<file path="src/rtl/lsu_pkg.sv">
// Shared definitions for the load/store controller: funct3 codes, FSM states,
// lane count and the access-legality check.
package lsu_pkg;

    localparam int unsigned LSU_DATA_W = 32;
    localparam int unsigned LSU_LANES  = 4;

    localparam logic [2:0] F3_B  = 3'b000;
    localparam logic [2:0] F3_H  = 3'b001;
    localparam logic [2:0] F3_W  = 3'b010;
    localparam logic [2:0] F3_BU = 3'b100;
    localparam logic [2:0] F3_HU = 3'b101;

    typedef enum logic [1:0] {
        S_IDLE   = 2'b00,
        S_ACCESS = 2'b01,
        S_RESP   = 2'b10
    } lsu_state_t;

    // Misaligned half/word, reserved funct3, or an unsigned-width store.
    function automatic logic lsu_illegal(input logic       we,
                                         input logic [2:0] f3,
                                         input logic [1:0] off);
        logic bad;
        bad = 1'b0;
        case (f3)
            F3_B, F3_BU: bad = 1'b0;
            F3_H, F3_HU: bad = off[0];
            F3_W:        bad = (off != 2'b00);
            default:     bad = 1'b1;
        endcase
        if (we && f3[2]) begin
            bad = 1'b1;
        end
        return bad;
    endfunction

endpackage

</file>
<file path="src/rtl/load_extend.sv">
// Selects the addressed byte/half of a read word and sign- or zero-extends it.
//   rdata  : raw word from memory
//   offset : byte offset within the word (addr[1:0])
//   funct3 : access size / signedness
//   dout   : extended result
module load_extend
    import lsu_pkg::*;
(
    input  logic [31:0] rdata,
    input  logic [1:0]  offset,
    input  logic [2:0]  funct3,
    output logic [31:0] dout
);

    logic [7:0]  w_byte;
    logic [15:0] w_half;

    assign w_byte = 8'(rdata >> {offset, 3'b000});
    assign w_half = 16'(rdata >> {offset[1], 4'b0000});

    always_comb begin
        dout = rdata;
        case (funct3)
            F3_B:    dout = {{24{w_byte[7]}}, w_byte};
            F3_BU:   dout = {24'h000000, w_byte};
            F3_H:    dout = {{16{w_half[15]}}, w_half};
            F3_HU:   dout = {16'h0000, w_half};
            default: dout = rdata;
        endcase
    end

endmodule

</file>
<file path="src/rtl/load_store_ctrl.sv">
// Data-memory sequencer: accepts one load/store at a time, runs a req/ack
// transaction, and returns extended load data or an error response.
//   clk/rst          : clock, synchronous active-high reset
//   req_*            : request from execute stage (valid/ready handshake)
//   mem_*            : data-memory port (registered outputs, held until ack)
//   resp_*           : one-cycle completion pulse with data and error flag
module load_store_ctrl
    import lsu_pkg::*;
#(
    parameter int unsigned DATA_WIDTH = 32,
    parameter int unsigned ADDR_WIDTH = 32
) (
    input  logic                  clk,
    input  logic                  rst,
    input  logic                  req_valid,
    output logic                  req_ready,
    input  logic                  req_we,
    input  logic [2:0]            req_funct3,
    input  logic [ADDR_WIDTH-1:0] req_addr,
    input  logic [DATA_WIDTH-1:0] req_wdata,
    output logic                  mem_req,
    output logic                  mem_we,
    output logic [ADDR_WIDTH-1:0] mem_addr,
    output logic [DATA_WIDTH-1:0] mem_wdata,
    output logic [3:0]            mem_be,
    input  logic                  mem_ack,
    input  logic [DATA_WIDTH-1:0] mem_rdata,
    output logic                  resp_valid,
    output logic [DATA_WIDTH-1:0] resp_rdata,
    output logic                  resp_err
);

    lsu_state_t            r_state;
    lsu_state_t            w_state_nxt;
    logic                  w_accept;
    logic                  w_done;
    logic                  w_req_err;
    logic [3:0]            w_be;
    logic [DATA_WIDTH-1:0] w_wdata;
    logic [DATA_WIDTH-1:0] w_ext;

    logic                  r_we;
    logic [2:0]            r_funct3;
    logic [1:0]            r_off;
    logic                  r_mem_req;
    logic                  r_mem_we;
    logic [ADDR_WIDTH-1:0] r_mem_addr;
    logic [DATA_WIDTH-1:0] r_mem_wdata;
    logic [3:0]            r_mem_be;
    logic                  r_resp_valid;
    logic [DATA_WIDTH-1:0] r_resp_rdata;
    logic                  r_resp_err;

    assign w_req_err = lsu_illegal(req_we, req_funct3, req_addr[1:0]);

    // Next state and handshake events.
    always_comb begin
        w_state_nxt = r_state;
        w_accept    = 1'b0;
        w_done      = 1'b0;
        case (r_state)
            S_IDLE: begin
                if (req_valid) begin
                    w_accept    = 1'b1;
                    w_state_nxt = w_req_err ? S_RESP : S_ACCESS;
                end
            end
            S_ACCESS: begin
                if (mem_ack) begin
                    w_done      = 1'b1;
                    w_state_nxt = S_RESP;
                end
            end
            S_RESP:  w_state_nxt = S_IDLE;
            default: w_state_nxt = S_IDLE;
        endcase
    end

    // Byte enables and lane-replicated store data; loads read the full word.
    always_comb begin
        w_be    = 4'b1111;
        w_wdata = '0;
        if (req_we) begin
            case (req_funct3[1:0])
                2'b00: begin
                    w_be    = 4'b0001 << req_addr[1:0];
                    w_wdata = {4{req_wdata[7:0]}};
                end
                2'b01: begin
                    w_be    = 4'b0011 << req_addr[1:0];
                    w_wdata = {2{req_wdata[15:0]}};
                end
                default: begin
                    w_be    = 4'b1111;
                    w_wdata = req_wdata;
                end
            endcase
        end
    end

    load_extend u_load_extend (
        .rdata  (mem_rdata),
        .offset (r_off),
        .funct3 (r_funct3),
        .dout   (w_ext)
    );

    // State and registered outputs.
    always_ff @(posedge clk) begin
        if (rst) begin
            r_state      <= S_IDLE;
            r_we         <= 1'b0;
            r_funct3     <= 3'b000;
            r_off        <= 2'b00;
            r_mem_req    <= 1'b0;
            r_mem_we     <= 1'b0;
            r_mem_addr   <= '0;
            r_mem_wdata  <= '0;
            r_mem_be     <= 4'b0000;
            r_resp_valid <= 1'b0;
            r_resp_rdata <= '0;
            r_resp_err   <= 1'b0;
        end else begin
            r_state      <= w_state_nxt;
            r_resp_valid <= 1'b0;
            if (w_accept) begin
                r_we     <= req_we;
                r_funct3 <= req_funct3;
                r_off    <= req_addr[1:0];
                if (w_req_err) begin
                    r_resp_valid <= 1'b1;
                    r_resp_err   <= 1'b1;
                    r_resp_rdata <= '0;
                end else begin
                    r_mem_req   <= 1'b1;
                    r_mem_we    <= req_we;
                    r_mem_addr  <= {req_addr[ADDR_WIDTH-1:2], 2'b00};
                    r_mem_be    <= w_be;
                    r_mem_wdata <= w_wdata;
                end
            end
            if (w_done) begin
                r_mem_req    <= 1'b0;
                r_mem_we     <= 1'b0;
                r_mem_addr   <= '0;
                r_mem_be     <= 4'b0000;
                r_mem_wdata  <= '0;
                r_resp_valid <= 1'b1;
                r_resp_err   <= 1'b0;
                r_resp_rdata <= r_we ? '0 : w_ext;
            end
        end
    end

    // Ready is a state decode, held low while reset is asserted.
    assign req_ready  = (r_state == S_IDLE) && !rst;
    assign mem_req    = r_mem_req;
    assign mem_we     = r_mem_we;
    assign mem_addr   = r_mem_addr;
    assign mem_wdata  = r_mem_wdata;
    assign mem_be     = r_mem_be;
    assign resp_valid = r_resp_valid;
    assign resp_rdata = r_resp_rdata;
    assign resp_err   = r_resp_err;

endmodule

</file>
<file path="config.mk">
export PLATFORM = ihp-sg13g2
export DESIGN_NAME = load_store_ctrl
export DESIGN_NICKNAME = d
export VERILOG_FILES = /design/src/rtl/lsu_pkg.sv /design/src/rtl/load_extend.sv /design/src/rtl/load_store_ctrl.sv
export SDC_FILE = /design/constraint.sdc
export NUM_CORES = 1
export LEC_CHECK = 0
export BUFFER_PORTS_ARGS = -buffer_cell sg13g2_buf_1
export CORE_MARGIN = 17
export CORE_UTILIZATION = 40
export CTS_CLUSTER_SIZE = 6
export DETAILED_ROUTE_END_ITERATION = 10
export HOLD_SLACK_MARGIN = 0.08
export PLACE_DENSITY = 0.68
export SLEW_MARGIN = 15
export SYNTH_ARGS = -nofsm -noshare
export SYNTH_HDL_FRONTEND = slang
export SYNTH_HIERARCHICAL = 1
export SYNTH_SLANG_ARGS = --single-unit
</file>
<file path="constraint.sdc">
create_clock -name clk -period 1.39 [get_ports clk]
set_input_delay 0.278 -clock clk [delete_from_list [all_inputs] [get_ports clk]]
set_output_delay 0.278 -clock clk [all_outputs]
set_load 0.1 [all_outputs]
</file>
After elaboration in Yosys (flattened, before gate mapping)
Index checks and enable logic that the tools add are counted.

word-level totals
  bits in registers = 110
  input port bits = 104
  word-level logic and storage cells = 67
  output and inout port bits = 105

operators by class
  mux-type cells = 22
  reductions and logical operators = 17
  shift-type cells = 4
  equal/unequal tests = 11
  bitwise gates (word level) = 1

operators with widths
  kind                   number
  $mux W32               5
  $pmux W32 S4           1
  $pmux W32 S2           1
  $shr A32 B5 Y16        1
  $shr A32 B5 Y8         1
  $eq A3 B3 Y1 const B   4
  $mux W1                8
  $pmux W4 S2            1
  $reduce_and A2 Y1      4
  $eq A3 B1 Y1 const B   2
  $logic_not A3 Y1       2
  $mux W2                3
  $reduce_bool A2 Y1     3
  $reduce_or A2 Y1       3
  $eq A2 B1 Y1 const B   2
  $logic_not A2 Y1       2
  $mux W4                1
  $ne A2 B2 Y1 const B   2
  $pmux W2 S2            1
  $shl A1 B2 Y4 const A  1
  $shl A2 B2 Y4 const A  1
  $eq A3 B2 Y1 const B   1
  $pmux W1 S3            1
  $logic_and A1 B1 Y1    2
  2 further kinds        2

Depth between registers and ports, before layout
Gate-level depths: netlist of run 1.

  word-level depth = 7
  gate-level depth with buffers = 9
  gate-level depth less buffers = 6

Cells and area by module
The synthesis of run 1 kept the hierarchy.

by module, submodules not included
  module           sequential area each (µm²)  times used  cells each  area an instance (µm²)
  load_store_ctrl  5,388.8                     1           522         9,694.3
  load_extend      0.0                         1           123         1,198.7

Worst setup path before layout of run 1
Ideal clock, no wire load.

  path type = input port to output port
  start point = input rst
  end point = output req_ready
  data required time = 1.112 ns
  path buffers = 1
  slack = -0.234 ns
  cell stages on the path = 2
  data arrival time = 1.346 ns
  path through = buf_1 -> nor3_1

on the way
  longest elaborated chain between the ends = 2

RTL lines
  what                 RTL line                RTL
  start, declared      load_store_ctrl.sv:14   input logic rst,
  $logic_not A1 Y1     load_store_ctrl.sv:156  assign req_ready = (r_state == S_IDLE) && !rst;
  $logic_and A1 B1 Y1  load_store_ctrl.sv:156
  end, declared        load_store_ctrl.sv:16   output logic req_ready,

Every way passes these cells.

Worst setup path after layout of run 1
  start point = register r_off[1]
  end point = register r_resp_rdata[7] (netlist: resp_rdata[7])

on the way
  longest elaborated chain between the ends = 4
  elaborated cells on any way between the ends = 5
  classes of those cells = shift: 2; mux: 3

RTL lines
  what                                                      RTL line                              RTL
  start, declared                                           load_store_ctrl.sv:44                 logic [1:0] r_off;
  start signal, assigned                                    load_store_ctrl.sv:129                r_off <= req_addr[1:0];
  $shr A32 B5 Y16 / $shr A32 B5 Y8 (equally long branches)  load_extend.sv:19, load_extend.sv:18
  $pmux W32 S4 (*)                                          load_extend.sv:23                     case (funct3)
  named net w_ext[7]                                        load_store_ctrl.sv:40                 logic [DATA_WIDTH-1:0] w_ext;
  $mux W32 (*)                                              load_store_ctrl.sv:150                r_resp_rdata <= r_we ? '0 : w_ext;
  $mux W32 (*)                                              load_store_ctrl.sv:142                if (w_done) begin
  end signal, assigned                                      load_store_ctrl.sv:150
  end, declared                                             load_store_ctrl.sv:51                 logic [DATA_WIDTH-1:0] r_resp_rdata;

Mark *: on every way through the listed nets, which the timed path passes. The rest lies on a longest branch.
A chain may end at the register's enable or synchronous reset.

==> impl_metrics.yaml, run 1 <==
status:
  outcome: "complete, but fails checks"
  violations: "fanout limit"
floorplan:
  initial_core_util_pct: 40.7
  n_tap_cell: 0
  dieHeight_um: 199
  core-area_um2: 26800
  dieArea_um2: 39600
  rows: 43
  die_width_um: 199
  io_pins: 209
pwr:
  switchingPower_w: 0.00178
  p_comb_share_pct: 14.8
  powerDensity_nw_per_um2: 577
  peakVddDrop_mv: 6.37
  p_sw_share_pct: 21.3
  p_leak_nw: 843
  internal_power_w: 0.00654
  p_seq_share_pct: 53.7
  clkPwrFrac_pct: 31.5
grt:
  grt_pass1_wl_um: 41200
  grt_usage_pct: 9.09
  grt_overflow: 0
  grt_start_max_net_pins: 17
  antenna_found_initial: 0
  grt_pass1_vias: 6107
clock_tree:
  postCtsSetupBuffers: 0
  cts.sinks: 110
  path_clk_slew_ps: 30
  cts_made_buffers: 17
  htreeDepth: 4
  cts_buffer_depth: 2
  tritoncts: "built"
  cts_resized: 0
  cts_root_buf: "buf_8"
  insertion_delay_ps: 300
  holdBufCountCts: 0
timing:
  finClkSkew_ps: 4.69
  max-slew-margin-rel_pct: 81.8
  period_needed_ps: 1220
  fmax_mhz: 822
  setup_slack_ps: 174
  hold_viol: 0
  setup_tns_ps: 0
  fin_crit_sh_pct: 87.5
  setup_viol: 0
  fanout_violations: 1
  tightest_slew_ps: 456
  maxSlewViolCount: 0
  rsz0062_at_grt: "no"
critical_path:
  required_ps: 1570
  critPathCaptureType: "flip-flop"
  start_kind: "flip-flop"
  cp_common_cell: "a21o_1"
  slowest_stage: "dfrbpq_1"
  critPathKind: "flip-flop to flip-flop"
  critPathMaxFanout: 8
  crit_chain: "buf_2 -> nor2b_2 -> buf_1 -> a21o_1 -> a22oi_1 -> nand2_1 -> and2_1 -> a21o_1"
  cp.arrival_ps: 1400
  max_stage_delay_ps: 200
placed_design:
  placed_cell_area_um2: 13600
  hpwlAfterDp_um: 22500
  portBuffers: 206
  place_ws_ps: 12.6
  place_congestion: 0.570
synth:
  ys_seq_elements: 110
  synthDistinctLibCells: 29
  ys_warn_count: 4
  syn_area_per_cell_um2: 16.9
  syn_inst: 645
  synth_area_um2: 10900
  ys_seq_area_share_pct: 49.5
detailed_routing:
  via_per_inst: 5.54
  wl_um: 27100
  route.metal4.wl_um: 331
  wl_metal2_um: 14100
  drc: 0
  num_vias: 5666
  route.metal3.wl_um: 12600
  postRouteAntennaNets: 0
  drtIter0Drc: 275
  dr.pass1.iters: 4
  wl_per_cell_um: 26.5
flow_run:
  cap_violations: 0
layout:
  final_util_pct: 53.8
  nNetsFinal: 1127
  diodes: 0
  area_delta_synth_final_pct: 32.2
  final_area_um2: 14400
  layout-drive-gt1-share_pct: 7.14
min_path:
  hp-class: "primary input to flip-flop"
[cell families after synthesis]
group / after synthesis / share of synthesized area, %
other: 2 / 0.133
AND/OR/NAND/NOR: 194 / 16.2
buffers and inverters: 76 / 7.48
flip-flops: 110 / 49.5
AO/OA/AOI/OAI: 229 / 21.1
multiplexers: 34 / 5.66
[layout by cell type, fill, tap and decap left out, drive strengths merged]
cell    instances
nor2b          16
nand3b          3
inv             7
buf           337
a221oi          1
a22oi          17
a21oi          79
and2           32
nand2          39
dfrbpq        110
tiehi         110
or2             2
nor4            2
o21ai          84
nand2b          3
nand4          32
tielo           2
mux2           34
and4            1
nand3          32
nor2           22
nor3           10
a21o           48
[layout make-up]
cell class                 instances  area, um2
sequential                       110       5390
fill                            1553      12400
timing repair buffer             320       2730
tie                              112        813
clock inverter                     2       10.9
clock buffer                      17        749
inverter                           5       27.2
multi-input combinational        457       4680
[per-layer routing]
metal	up-vias	GRT usage, %	part of all wire [%]
Metal3	91	15.1	47
Metal1	3033	-	-
Metal2	2537	21.9	52
Metal5	-	0	0.077
Metal4	5	0.0223	1.2
[worst max-delay path, delay by kind of cell (launching register included)]
family          cells  cell delay (ps)
buf+inv             2              320
simple gates        3              310
compound gates      3              260
flops               1              200
[power by group through the flow]
| stage | Sequential, W | Combinational, W | Clock [W] |
|---|---|---|---|
| floorplan | 0.00479 | 0.000580 | 0 |
| global placement | 0.00450 | 0.00121 | 0 |
| detailed placement | 0.00451 | 0.00122 | 0 |
| CTS | 0.00446 | 0.00123 | 0.00268 |
| global route | 0.00447 | 0.00133 | 0.00279 |
| finish | 0.00446 | 0.00123 | 0.00262 |
[metrics by stage]
| stage | instances | hold WS [ps] | power (W) |
|---|---|---|---|
| 3_5_place_dp | 1004 | 284 | 0.00573 |
| 2_1_floorplan | 755 | 285 | 0.00537 |
| 4_1_cts | 1023 | 119 | 0.00837 |
| 3_3_place_gp | 1004 | 281 | 0.00572 |
| 5_1_grt | 1023 | 117 | 0.00858 |
| 6_report | 1023 | 143 | 0.00832 |
[sequential cells by signal (all words and copies together) (netlist names)]
signal,flops
r_off,2
mem_req,1
resp_rdata,32
r_funct3,3
mem_be,4
mem_addr,30
resp_err,1
r_state,2
mem_wdata,32
r_we,1
resp_valid,1
mem_we,1
[cell usage after synthesis (all sizes together)]
master / number / share of area (%)
a21oi: 79 / 6.7
inv: 5 / 0.25
nand3: 32 / 2.7
nor3: 10 / 0.83
o21ai: 84 / 7.0
nor2: 22 / 1.5
a22oi: 17 / 1.7
tielo: 1 / 0.067
and2: 32 / 2.7
and4: 1 / 0.13
nand2: 39 / 2.6
dfrbpq: 110 / 49
buf: 71 / 7.2
nand4: 32 / 3.2
or2: 2 / 0.17
nand3b: 3 / 0.35
a21o: 48 / 5.6
tiehi: 1 / 0.067
mux2: 34 / 5.7
a221oi: 1 / 0.13
nand2b: 3 / 0.25
nor2b: 16 / 1.4
nor4: 2 / 0.40
[path summary, 6_finish.rpt]
path | start | endpoint | slack, ps | cells past startpoint
worst max-delay path | r_off[1] | resp_rdata[7] | 170 | 8
worst min-delay path | req_addr[19] | mem_addr[19] | 140 | 3
worst max register to register | r_off[1] | resp_rdata[7] | 170 | 8
worst min register to register | mem_req | mem_req | 290 | 2
Note: power is estimated with default switching activity, not from simulation.
==> run 2: changes to the inputs <==
- CTS_CLUSTER_SIZE: 6 -> 8
- GPL_TIMING_DRIVEN: unset -> 0
==> run 2 against run 1 <==
  * The run still ends with fanout limit unresolved
  * Setup slack worse by 120 ps
  * Die area unchanged
  * Critical path depth grew 1
  * Global-route usage grew 0.63 points
  * Clock skew is essentially flat
  * Cell count grew 1.8%
  * First-iteration DRC count rose by 2.5%
  * Non-clock buffer count rose by 18
  * Maximum frequency shrank 8.7%
  * Flip-flop and latch count unchanged
  * Core utilization increased by 0.34 points
  * Largest power group unchanged
==> impl_metrics.yaml, run 2 (same netlist as run 1, synthesis figures left out) <==
status:
  outcome: "complete, but fails checks"
  violations: "fanout limit"
pwr:
  p_leak_nw: 837
  powerDensity_nw_per_um2: 579
  peakVddDrop_mv: 6.49
critical_path:
  reg2reg_slack_ps: 60
  rr_startpoint: "r_off[1]"
  max_stage_delay_ps: 210
  r2r_end: "resp_rdata[2]"
  critPathKind: "flip-flop to flip-flop"
  critPathMaxFanout: 8
  path_buf_inv: 3
  cp.arrival_ps: 1510
  start_kind: "flip-flop"
  slowest_stage: "dfrbpq_2"
  required_ps: 1570
  cp.depth: 9
  crit_family: "simple AND/OR/NAND/NOR gates"
  ff2ff_path_depth: 9
  critPathCaptureType: "flip-flop"
  crit_chain: "buf_8 -> buf_4 -> nor2b_2 -> buf_4 -> nor2b_2 -> a22oi_1 -> nand2_1 -> and2_1 -> a21o_1"
timing:
  hold_viol: 0
  tightest_slew_ps: 456
  fmax_mhz: 751
  fanout_violations: 1
  setup_tns_ps: 0
  period_needed_ps: 1330
  max-slew-margin-rel_pct: 81.8
  finClkSkew_ps: 4.62
  maxSlewViolCount: 0
  fin_crit_sh_pct: 95.9
  setup_viol: 0
grt:
  grt_overflow: 0
  grt_pass1_wl_um: 43600
  grt_pass1_vias: 6257
  antenna_found_initial: 0
  grt_start_max_net_pins: 17
  grt_usage_pct: 9.72
floorplan:
  initial_core_util_pct: 40.7
  dieHeight_um: 199
  core-area_um2: 26800
  dieArea_um2: 39600
  rows: 43
  io_pins: 209
  die_width_um: 199
  n_tap_cell: 0
clock_tree:
  cts_buffer_depth: 2
  cts.sinks: 110
  insertion_delay_ps: 300
  tritoncts: "built"
  cts_root_buf: "buf_8"
  path_clk_slew_ps: 30
  holdBufCountCts: 0
  htreeDepth: 4
  cts_made_buffers: 17
placed_design:
  hpwlAfterDp_um: 23900
  placed_cell_area_um2: 13600
  place_congestion: 0.563
  portBuffers: 202
min_path:
  min_from: "req_addr[19]"
  min_to: "mem_addr[19]"
  hp-class: "primary input to flip-flop"
  holdPathStages: 3
layout:
  final_area_um2: 14500
  nNetsFinal: 1145
  final_util_pct: 54.2
  area_delta_synth_final_pct: 33.1
  layout-drive-gt1-share_pct: 8.74
  diodes: 0
  layout_commonest_cell: "buf_1"
  mostFrequentLayoutCells: "buf_1, tiehi, dfrbpq_1"
detailed_routing:
  dr.pass1.iters: 4
  via_per_inst: 5.61
  wl_per_cell_um: 27.9
  num_vias: 5843
  drc: 0
  wl_um: 29000
  postRouteAntennaNets: 0
  drtIter0Drc: 282
flow_run:
  cap_violations: 0
[run 2: cell count changes in the layout (fill, tap and decap cells not counted), sizes merged]
cell	before	now
buf	337	355
[run 2: report_power, final]
group / internal, W / total (W) / switching (W)
Clock: 0.00173 / 0.00265 / 0.000921
Sequential: 0.00442 / 0.00446 / 0.0000369
Combinational: 0.000403 / 0.00128 / 0.000877
[run 2: worst max-delay path by stage]
stage                endpoint  startpoint  slack, ps
2_1_floorplan       req_ready         rst        200
3_3_place_gp     mem_addr[14]     mem_ack         40
3_5_place_dp    mem_wdata[10]      req_we       -460
4_1_cts             req_ready         rst         20
5_1_grt        resp_rdata[26]    r_off[1]         -6
6_report        resp_rdata[2]    r_off[1]         60
[run 2: metal layers]
layer   track usage, %  share of wire [%]  wire length (um)  vias to the layer above
Metal1               -                  -                 -                     3058
Metal2            23.3                 51             14800                     2616
Metal3            16.2                 46             13300                      169
Metal4           0.100                3.1               898                        0
Metal5               0                  0                 0                        -
[run 2: per-stage QoR]
step                      total power (W)  cells  setup slack (ps)  hold slack (ps)
final                             0.00839   1041              57.6              145
after global routing              0.00864   1041             -5.78              113
after detailed placement          0.00573   1017              -463              287
after global placement            0.00567    957              42.7              273
after CTS                         0.00841   1039              17.9              123
after floorplan                   0.00537    755               197              285
[run 2: what timing repair did]
action / in CTS / in global routing
setup endpoints to repair: 62 / 83
cloned: 0 / 0
pin swaps: 2 / 1
setup buffers: 3 / 2
resized for setup: 15 / 15
[run 2: final cells by class]
type                       instances  area [um2]
buffer                            71         800
sequential                       110        5390
clock inverter                     2        10.9
tie                              112         813
timing repair buffer             267        2010
inverter                           5        27.2
fill                            1553       12300
clock buffer                      17         749
multi-input combinational        457        4690
[run 2: worst min-delay path, cell delays in order]
cell and delay [ps]:
buf_1 50, nand3_1 30, a21oi_1 50
==> run 3: changes to the inputs <==
- CELL_PAD_IN_SITES_DETAIL_PLACEMENT: unset -> 0
- CELL_PAD_IN_SITES_GLOBAL_PLACEMENT: unset -> 1
- CORE_ASPECT_RATIO: unset -> 1.75
- PLACE_DENSITY: 0.68 -> 0.84
==> run 3 against run 2 <==
  * The flow still finishes with violations (fanout limit)
  * Hold slack worse by 1.9 ps
  * Flip-flop and latch count unchanged
  * Via count about the same
  * Highest routed layer unchanged
==> impl_metrics.yaml, run 3 (same netlist as run 1, synthesis figures left out) <==
status:
  outcome: "complete, but fails checks"
  violations: "fanout limit"
clock_tree:
  cts_root_buf: "buf_8"
  tritoncts: "built"
  cts.sinks: 110
  cts_made_buffers: 17
  cts_buffer_depth: 2
  path_clk_slew_ps: 30
  htreeDepth: 4
  insertion_delay_ps: 300
  holdBufCountCts: 0
detailed_routing:
  wl_per_cell_um: 28.3
  wl_um: 29400
  dr.pass1.iters: 5
  drtIter0Drc: 354
  drc: 0
  via_per_inst: 5.61
  num_vias: 5840
  postRouteAntennaNets: 0
floorplan:
  core-area_um2: 26800
  die_width_um: 159
  initial_core_util_pct: 40.7
  io_pins: 209
  dieHeight_um: 252
  rows: 57
  n_tap_cell: 0
  dieArea_um2: 40100
timing:
  whs_ps: 144
  tightest_slew_ps: 462
  hold_viol: 0
  fin_crit_sh_pct: 95.6
  setup_viol: 0
  fanout_violations: 1
  fmax_mhz: 752
  max-slew-margin-rel_pct: 81.6
  setup_slack_ps: 60.7
  finClkSkew_ps: 10.5
  maxSlewViolCount: 0
  period_needed_ps: 1330
flow_run:
  cap_violations: 0
layout:
  nNetsFinal: 1145
  layout-drive-gt1-share_pct: 8.55
  layout_commonest_cell: "buf_1"
  mostFrequentLayoutCells: "buf_1, tiehi, dfrbpq_1"
  area_delta_synth_final_pct: 33.3
  diodes: 0
grt:
  antenna_found_initial: 0
  grt_overflow: 0
  grt_pass1_wl_um: 43900
  grt_usage_pct: 9.86
  grt_start_max_net_pins: 17
  grt_pass1_vias: 6132
critical_path:
  critPathMaxFanout: 8
  start_kind: "flip-flop"
  required_ps: 1570
  cp.arrival_ps: 1510
  critPathKind: "flip-flop to flip-flop"
  critPathCaptureType: "flip-flop"
placed_design:
  hpwlAfterDp_um: 24500
  portBuffers: 202
  place_ws_ps: -517
  place_congestion: 0.591
pwr:
  peakVddDrop_mv: 13.0
  powerDensity_nw_per_um2: 579
  finalPower_w: 0.00840
  p_leak_nw: 832
min_path:
  hp-class: "primary input to flip-flop"
-- run 3: cell count changes in the layout (fill, tap and decap cells not counted) --
cell | previous run | this run
buf_2 | 33 | 29
buf_8 | 10 | 12
a21oi_1 | 76 | 77
a21oi_2 | 3 | 2
buf_1 | 275 | 276
buf_4 | 21 | 22
-- run 3: worst max-delay path, stage by stage (launching register included) --
cell and delay [ps]:
dfrbpq_2 210, buf_8 80, buf_4 110, nor2_1 50, a21oi_1 100, nand3b_1 110, buf_4 110, buf_8 80
buf_2 130, o21ai_1 70, and2_1 110, a21o_1 60
-- run 3: where the power goes --
part           switching [W]  internal, W
logic               0.000886     0.000408
clock network       0.000926      0.00173
registers          0.0000343      0.00442
-- run 3: metal layers --
| layer | global-route usage (%) | routed length, um | up-vias |
|---|---|---|---|
| Metal1 | - | - | 3065 |
| Metal2 | 26.0 | 15800 | 2647 |
| Metal3 | 14.7 | 12800 | 128 |
| Metal4 | 0.123 | 886 | 0 |
| Metal5 | 0 | 0 | - |
-- run 3: layout make-up --
cell class                      instances  area [um2]
Buffer                                 71         798
Clock buffer                           17         749
Clock inverter                          2        10.9
Fill cell                            1586       12300
Inverter                                5        27.2
Multi-Input combinational cell        457        4690
Sequential cell                       110        5390
Tie cell                              112         813
Timing Repair Buffer                  267        2050
-- run 3: worst paths after layout --
check	startpoint	to	slack, ps	cells after the start
min	req_addr[12]	mem_addr[12]	140	3
max reg2reg	r_off[1]	resp_rdata[19]	60	11
max	r_off[1]	resp_rdata[19]	60	11
min reg2reg	resp_err	resp_err	280	2
-- run 3: stage by stage --
| stage | TNS (ps) | area, um2 | cells | util, % |
|---|---|---|---|---|
| after floorplan | 0 | 11700 | 755 | - |
| after global placement | 0 | 13200 | 957 | 49.1 |
| after detailed placement | -25280 | 13600 | 1017 | 50.8 |
| after CTS | 0 | 14400 | 1036 | 53.7 |
| after global routing | -108 | 14500 | 1041 | 54.2 |
| final | 0 | 14500 | 1041 | 54.2 |
-- run 3: what timing repair did --
action,CTS,global route
setup buffers,0,5
endpoints found under the setup margin,57,83
endpoints found under the hold margin,0,0
resized for setup,14,16
pin swaps,0,5
